## src/rtl/interrupt_controller_pkg.sv

```systemverilog
// Shared definitions for the push-button interrupt controller.
// Contents:
//   irq_state_e  handshake FSM states (IDLE / REQ / SERVICE)
//   IRQ_VEC_TOP  bit of the interruptions vector that belongs to button0
//   IRQ_ID_W     width of the source index
//   IRQ_VEC_W    width of the interruptions vector
//   prio_pick    fixed-priority pick, lowest index wins
//   irq_vec      source index -> one-hot interruptions vector
//   id_onehot    source index -> one-hot pending mask
package interrupt_controller_pkg;

  typedef enum logic [1:0] {
    ST_IDLE    = 2'd0,
    ST_REQ     = 2'd1,
    ST_SERVICE = 2'd2
  } irq_state_e;

  localparam int IRQ_VEC_TOP = 6;
  localparam int IRQ_ID_W    = 2;
  localparam int IRQ_VEC_W   = 8;

  // Lowest set index wins; with nothing set the result is don't-care
  // because callers only use it when at least one bit is set.
  function automatic logic [IRQ_ID_W-1:0] prio_pick(input logic [3:0] elig);
    logic [IRQ_ID_W-1:0] id;
    if (elig[0]) begin
      id = 2'd0;
    end else if (elig[1]) begin
      id = 2'd1;
    end else if (elig[2]) begin
      id = 2'd2;
    end else begin
      id = 2'd3;
    end
    return id;
  endfunction

  // button0 sits at IRQ_VEC_TOP and higher indices move towards bit 0.
  function automatic logic [IRQ_VEC_W-1:0] irq_vec(input logic [IRQ_ID_W-1:0] id);
    logic [IRQ_VEC_W-1:0] top;
    top = 8'd1 << IRQ_VEC_TOP;
    return top >> id;
  endfunction

  function automatic logic [3:0] id_onehot(input logic [IRQ_ID_W-1:0] id);
    return 4'd1 << id;
  endfunction

endpackage

```

## src/rtl/interrupt_controller_button_debounce.sv

```systemverilog
// Per-button input conditioning: 2-FF synchroniser, saturating debounce
// counter and a one-cycle pulse on the accepted 0->1 transition.
// Ports:
//   clk    in   system clock
//   reset  in   asynchronous active-low reset
//   btn    in   raw button, asynchronous to clk
//   rise   out  one-cycle pulse in the cycle the debounced level goes 0->1
module button_debounce #(
  parameter int DEB_BITS = 16
) (
  input  logic clk,
  input  logic reset,
  input  logic btn,
  output logic rise
);

  localparam logic [DEB_BITS-1:0] CNT_MAX = '1;

  logic                sync1_r;
  logic                sync2_r;
  logic                level_r;
  logic [DEB_BITS-1:0] cnt_r;
  logic                sat_s;

  assign sat_s = (cnt_r == CNT_MAX);

  // The pulse is taken combinationally from the acceptance condition so that
  // pending is written in the same edge the debounced level flips.
  assign rise = sync2_r & ~level_r & sat_s;

  // Two-stage synchroniser for the asynchronous button input.
  always_ff @(posedge clk or negedge reset) begin
    if (!reset) begin
      sync1_r <= 1'b0;
      sync2_r <= 1'b0;
    end else begin
      sync1_r <= btn;
      sync2_r <= sync1_r;
    end
  end

  // Count while the synchronised input disagrees with the accepted level;
  // any agreement restarts the count, saturation accepts the new level.
  always_ff @(posedge clk or negedge reset) begin
    if (!reset) begin
      level_r <= 1'b0;
      cnt_r   <= '0;
    end else if (sync2_r == level_r) begin
      cnt_r   <= '0;
    end else if (sat_s) begin
      level_r <= sync2_r;
      cnt_r   <= '0;
    end else begin
      cnt_r   <= cnt_r + DEB_BITS'(1);
    end
  end

endmodule

```

## src/rtl/interrupt_controller.sv

```systemverilog
// Push-button interrupt controller. Debounced button rising edges are
// latched as pending requests; the enabled ones are offered to the CPU one
// at a time (button0 highest priority) through a req/ack/eoi handshake.
// Ports:
//   clk            in   system clock, rising edge
//   reset          in   asynchronous active-low reset
//   buttons        in   raw active-high buttons
//   mask_we        in   enable-mask write strobe
//   mask_in        in   new enable mask (1 = enabled)
//   irq_ack        in   CPU accepts the current request
//   irq_eoi        in   CPU finished the handler
//   irq_req        out  request valid
//   irq_id         out  index of the requested/serviced source
//   interruptions  out  one-hot vector, bit (6 - irq_id) while irq_req
//   pending        out  latched pending bits
//   mask           out  current enable mask
module interrupt_controller
  import interrupt_controller_pkg::*;
#(
  parameter int N_IRQ    = 4,
  parameter int DEB_BITS = 16
) (
  input  logic                 clk,
  input  logic                 reset,
  input  logic [N_IRQ-1:0]     buttons,
  input  logic                 mask_we,
  input  logic [N_IRQ-1:0]     mask_in,
  input  logic                 irq_ack,
  input  logic                 irq_eoi,
  output logic                 irq_req,
  output logic [IRQ_ID_W-1:0]  irq_id,
  output logic [IRQ_VEC_W-1:0] interruptions,
  output logic [N_IRQ-1:0]     pending,
  output logic [N_IRQ-1:0]     mask
);

  logic [N_IRQ-1:0]     rise_s;
  logic [N_IRQ-1:0]     eligible_s;
  logic [N_IRQ-1:0]     clr_s;
  logic [N_IRQ-1:0]     pending_nxt_s;
  logic [N_IRQ-1:0]     pending_r;
  logic [N_IRQ-1:0]     mask_r;
  irq_state_e           state_r;
  irq_state_e           state_nxt_s;
  logic [IRQ_ID_W-1:0]  id_r;
  logic [IRQ_ID_W-1:0]  id_nxt_s;
  logic                 irq_req_r;
  logic [IRQ_VEC_W-1:0] vec_r;

  for (genvar g = 0; g < N_IRQ; g++) begin : g_deb
    button_debounce #(
      .DEB_BITS (DEB_BITS)
    ) u_deb (
      .clk   (clk),
      .reset (reset),
      .btn   (buttons[g]),
      .rise  (rise_s[g])
    );
  end

  assign eligible_s = pending_r & mask_r;

  // Next state and the pending-clear request. Only the REQ state looks at
  // irq_ack, so an eoi arriving together with ack is simply not seen.
  always_comb begin
    state_nxt_s = state_r;
    id_nxt_s    = id_r;
    clr_s       = '0;
    case (state_r)
      ST_IDLE: begin
        if (eligible_s != {N_IRQ{1'b0}}) begin
          state_nxt_s = ST_REQ;
          id_nxt_s    = prio_pick(eligible_s);
        end else begin
          state_nxt_s = ST_IDLE;
        end
      end
      ST_REQ: begin
        if (irq_ack) begin
          state_nxt_s = ST_SERVICE;
          clr_s       = id_onehot(id_r);
        end else begin
          state_nxt_s = ST_REQ;
        end
      end
      ST_SERVICE: begin
        if (irq_eoi) begin
          state_nxt_s = ST_IDLE;
        end else begin
          state_nxt_s = ST_SERVICE;
        end
      end
      default: begin
        state_nxt_s = ST_IDLE;
      end
    endcase
  end

  // A new edge wins over the ack clear so a press during the ack is kept.
  always_comb begin
    pending_nxt_s = (pending_r & ~clr_s) | rise_s;
  end

  // FSM state and latched source index.
  always_ff @(posedge clk or negedge reset) begin
    if (!reset) begin
      state_r <= ST_IDLE;
      id_r    <= '0;
    end else begin
      state_r <= state_nxt_s;
      id_r    <= id_nxt_s;
    end
  end

  // Pending request latch.
  always_ff @(posedge clk or negedge reset) begin
    if (!reset) begin
      pending_r <= '0;
    end else begin
      pending_r <= pending_nxt_s;
    end
  end

  // CPU-writable enable mask, all sources enabled out of reset.
  always_ff @(posedge clk or negedge reset) begin
    if (!reset) begin
      mask_r <= '1;
    end else if (mask_we) begin
      mask_r <= mask_in;
    end else begin
      mask_r <= mask_r;
    end
  end

  // Registered request outputs, decoded from the next state so that they
  // line up exactly with the REQ state.
  always_ff @(posedge clk or negedge reset) begin
    if (!reset) begin
      irq_req_r <= 1'b0;
      vec_r     <= '0;
    end else if (state_nxt_s == ST_REQ) begin
      irq_req_r <= 1'b1;
      vec_r     <= irq_vec(id_nxt_s);
    end else begin
      irq_req_r <= 1'b0;
      vec_r     <= '0;
    end
  end

  assign irq_req       = irq_req_r;
  assign irq_id        = id_r;
  assign interruptions = vec_r;
  assign pending       = pending_r;
  assign mask          = mask_r;

endmodule

```

## config.mk

```make
export PLATFORM = ihp-sg13g2
export DESIGN_NAME = interrupt_controller
export DESIGN_NICKNAME = d
export VERILOG_FILES = /design/src/rtl/interrupt_controller_pkg.sv /design/src/rtl/interrupt_controller_button_debounce.sv /design/src/rtl/interrupt_controller.sv
export SDC_FILE = /design/constraint.sdc
export NUM_CORES = 1
export LEC_CHECK = 0
export BUFFER_PORTS_ARGS = -buffer_cell sg13g2_buf_2
export CAP_MARGIN = 25
export CORE_MARGIN = 20
export CORE_UTILIZATION = 45
export CTS_CLUSTER_DIAMETER = 120
export DETAILED_ROUTE_END_ITERATION = 10
export GPL_ROUTABILITY_DRIVEN = 0
export GPL_TIMING_DRIVEN = 1
export PLACE_DENSITY = 0.65
export SLEW_MARGIN = 40
export SYNTH_ARGS = -nofsm -noshare
export SYNTH_HDL_FRONTEND = slang
export SYNTH_HIERARCHICAL = 1
export SYNTH_SLANG_ARGS = --single-unit
export TNS_END_PERCENT = 5
```

## constraint.sdc

```tcl
create_clock -name clk -period 1.1 [get_ports clk]
set_input_delay 0.275 -clock clk [delete_from_list [all_inputs] [get_ports clk]]
set_output_delay 0.275 -clock clk [all_outputs]
set_load 0.005 [all_outputs]
```

==> impl_metrics.py <==
metrics = {
    "routing": {
        "first_pass_iters": 4,
        "drt-initial-drc-count": 137,
        "postRouteAntennaNets": 0,
        "wl_per_cell_um": 21.4,
        "vias": 3008,
        "drc": 0,
        "vias_per_cell": 5.80,
        "wl_um": 11100,
    },
    "final_layout": {
        "antenna_cells": 0,
        "drive_above_1_share": 0.139,
        "final_area_sq_um": 8840,
        "final_nets": 530,
        "area_growth_pct": 15.9,
        "final_cell_mix": "dfrbpq_1, nor2_1, buf_1, xnor2_1",
        "layout_commonest_cell": "dfrbpq_1",
    },
    "pwr": {
        "p_clk_frac": 0.283,
        "ir_drop_v": 0.00797,
        "p_int_mw": 5.77,
        "seqPwrFrac": 0.687,
        "power-per-cell-area_nw_per_um2": 758,
        "power.leakage_nw": 501,
        "p_sw_uw": 929,
        "pwr-share-comb": 0.030,
        "p_sw_frac": 0.139,
    },
    "placement": {
        "hpwlAfterDp_um": 8290,
        "io_buffers": 27,
        "dpl_cell_area_sq_um": 8240,
    },
    "sta": {
        "drv_fanout": 1,
        "fmax_mhz": 903,
        "tightest_slew_ps": 291,
        "rsz0062_at_grt": "yes",
        "finClkSkew_ps": 4.24,
        "slew_headroom": 0.884,
        "maxSlewViolCount": 0,
        "worst_hold_slack_ps": 25.7,
        "fin_crit_sh": 1.01,
        "hold_violations": 0,
        "setup_viol": 1,
        "min_period_ps": 1110,
        "layout_setup_ws_ps": -6.98,
    },
    "global_routing": {
        "grt_usage": 0.0547,
        "grt_start_max_net_pins": 17,
        "grt_pass1_vias": 3089,
        "grt_first_pass_wirelength_um": 18100,
        "antenna_found_initial": 0,
        "gr-total-overflow": 0,
    },
    "min_path": {
        "hold_end": "g_deb[0].u_deb/sync1_r",
        "hold_start": "buttons[0]",
        "hold_depth": 1,
        "min_path_type": "primary input to flop",
    },
    "worst_setup_path": {
        "crit_required_ps": 1320,
        "critPathMaxFanout": 5,
        "startpoint_type": "flop",
        "path_class": "flop to flop",
        "r2r_cells": 5,
        "arrival_ps": 1330,
        "rrSetupSlack_ps": -7,
        "worstSetupEndpointType": "flop",
        "timing.rr.start": "g_deb[0].u_deb/cnt_r[1]",
        "rr_endpoint": "g_deb[0].u_deb/cnt_r[14]",
    },
    "synthesis": {
        "ys_seq_area_frac": 0.591,
        "syn-cell-area_sq_um": 7630,
        "synth.avg_cell_area_sq_um": 18.4,
        "yosysTopAreaCellShare": 0.591,
        "synth.area.top_cells": "dfrbpq_1, xnor2_1, nor2_1, inv_1, nor3_1",
        "synthCells": 415,
        "synth_seq_cells": 92,
        "synth_area_leader_cell": "dfrbpq_1",
        "synth_cell_type_count": 27,
        "ys.warnings.count": 7,
    },
    "clock_network": {
        "cts-htree-levels": 4,
        "clock_sinks": 92,
        "clk_pin_slew_ps": 30,
        "cts_inserted_buffers": 17,
        "cts_tree": "done",
        "clock_path_buffers": 2,
        "insertion_delay_ps": 340,
        "cts_root_buffer": "buf_4",
    },
    "floorplanning": {
        "dieArea_sq_um": 29000,
        "core_sq_um": 16200,
        "die_h_um": 170,
        "die_w_um": 170,
        "nWellTaps": 0,
        "ios": 32,
        "initial_core_util": 0.472,
        "num_rows": 33,
    },
    "run_status": {
        "violations": "max-fanout violations, negative setup slack",
        "outcome": "finished with violations",
    },
    "run": {
        "cap_violations": 0,
    },
}
layout make-up:
cell class / instances / area (sq um)
clock buffer: 17 / 392
clock inverter: 4 / 21.8
fill: 878 / 7330
inverter: 33 / 180
multi-input combinational: 277 / 2900
sequential: 92 / 4510
tie: 4 / 29.0
timing repair buffer: 92 / 802
kinds of logic after synthesis:
logic type             Yosys count  share of synthesized area
XOR/XNOR                        56                      0.107
multiplexers                     5                     0.0119
AO/OA/AOI/OAI                   32                     0.0407
other                            1                   0.000951
flip-flops                      92                      0.591
buffers and inverters           45                     0.0388
AND/OR/NAND/NOR                184                      0.210
registers in the layout, indices dropped and copies added (netlist names):
register             cells
interruptions            4
pending                  4
g_deb.u_deb/cnt_r       64
irq_id                   2
g_deb.u_deb/level_r      4
mask                     4
g_deb.u_deb/sync1_r      4
state_r                  2
g_deb.u_deb/sync2_r      4
per-layer routing:
metal | track usage | wire length (um)
Metal2 | 0.141 | 6230
Metal4 | 0 | 148
Metal5 | 0 | 0
Metal3 | 0.0842 | 4750
cell usage after synthesis:
library cell and instances:
nor2b_2 1, or2_1 2, nor3_1 17, nor2b_1 1, mux2_1 5, nor2_2 1
a21oi_2 2, inv_1 33, nand2b_1 10, nor4_1 12, buf_1 8, or3_1 9
buf_4 4, a21o_1 2, tielo 1, nand2_1 20, or4_1 4, o21ai_1 12
nor2_1 76, xnor2_1 48, nand2_2 1, xor2_1 8, dfrbpq_1 92, nand3_1 16
nand4_1 14, a21oi_1 15, a22oi_1 1
repair_timing:
action	CTS	global route
endpoints found under the hold margin	0	3
pin swaps	0	4
setup buffers	1	4
hold buffers	0	3
setup endpoints to repair	5	25
gates cloned	0	0
gates resized for setup	0	12
power groups by stage:
stage | registers (mW) | logic (mW) | clock network [mW]
5_1_grt | 4.60 | 0.225 | 2.07
2_1_floorplan | 4.65 | 0.0630 | 0
3_3_place_gp | 4.64 | 0.191 | 0
4_1_cts | 4.60 | 0.198 | 1.95
6_report | 4.60 | 0.200 | 1.90
3_5_place_dp | 4.64 | 0.197 | 0
stage by stage:
| stage | instances | setup WS, ps | TNS [ps] | power, mW | util |
|---|---|---|---|---|---|
| final | 519 | -6.98 | -6.98 | 6.70 | 0.547 |
| after global routing | 519 | -82.3 | -533 | 6.89 | 0.547 |
| after CTS | 512 | -16.7 | -25.2 | 6.74 | 0.536 |
| after detailed placement | 490 | 1.87 | 0 | 4.84 | 0.510 |
| after global placement | 490 | 7.06 | 0 | 4.83 | 0.510 |
| after floorplan | 418 | 112 | 0 | 4.71 | - |
critical path, cell delays in order, from the launching register on:
cell and delay, ps:
dfrbpq_1 190, nand4_1 210, or4_1 320, buf_1 100, o21ai_1 90, a21oi_1 70
how the worst max path moves through the flow:
stage                                  from                        to  slack, ps  cells after the start
finish              g_deb[0].u_deb/cnt_r[1]  g_deb[0].u_deb/cnt_r[14]         -7                      5
global route        g_deb[0].u_deb/cnt_r[1]  g_deb[0].u_deb/cnt_r[14]        -80                      5
CTS                 g_deb[1].u_deb/cnt_r[3]  g_deb[1].u_deb/cnt_r[15]        -20                      4
detailed placement  g_deb[1].u_deb/cnt_r[3]  g_deb[1].u_deb/cnt_r[15]          2                      4
global placement    g_deb[1].u_deb/cnt_r[2]  g_deb[1].u_deb/cnt_r[15]          7                      4
floorplan           g_deb[0].u_deb/cnt_r[0]                pending[0]        110                      6
(Power assumes the default switching activity.)
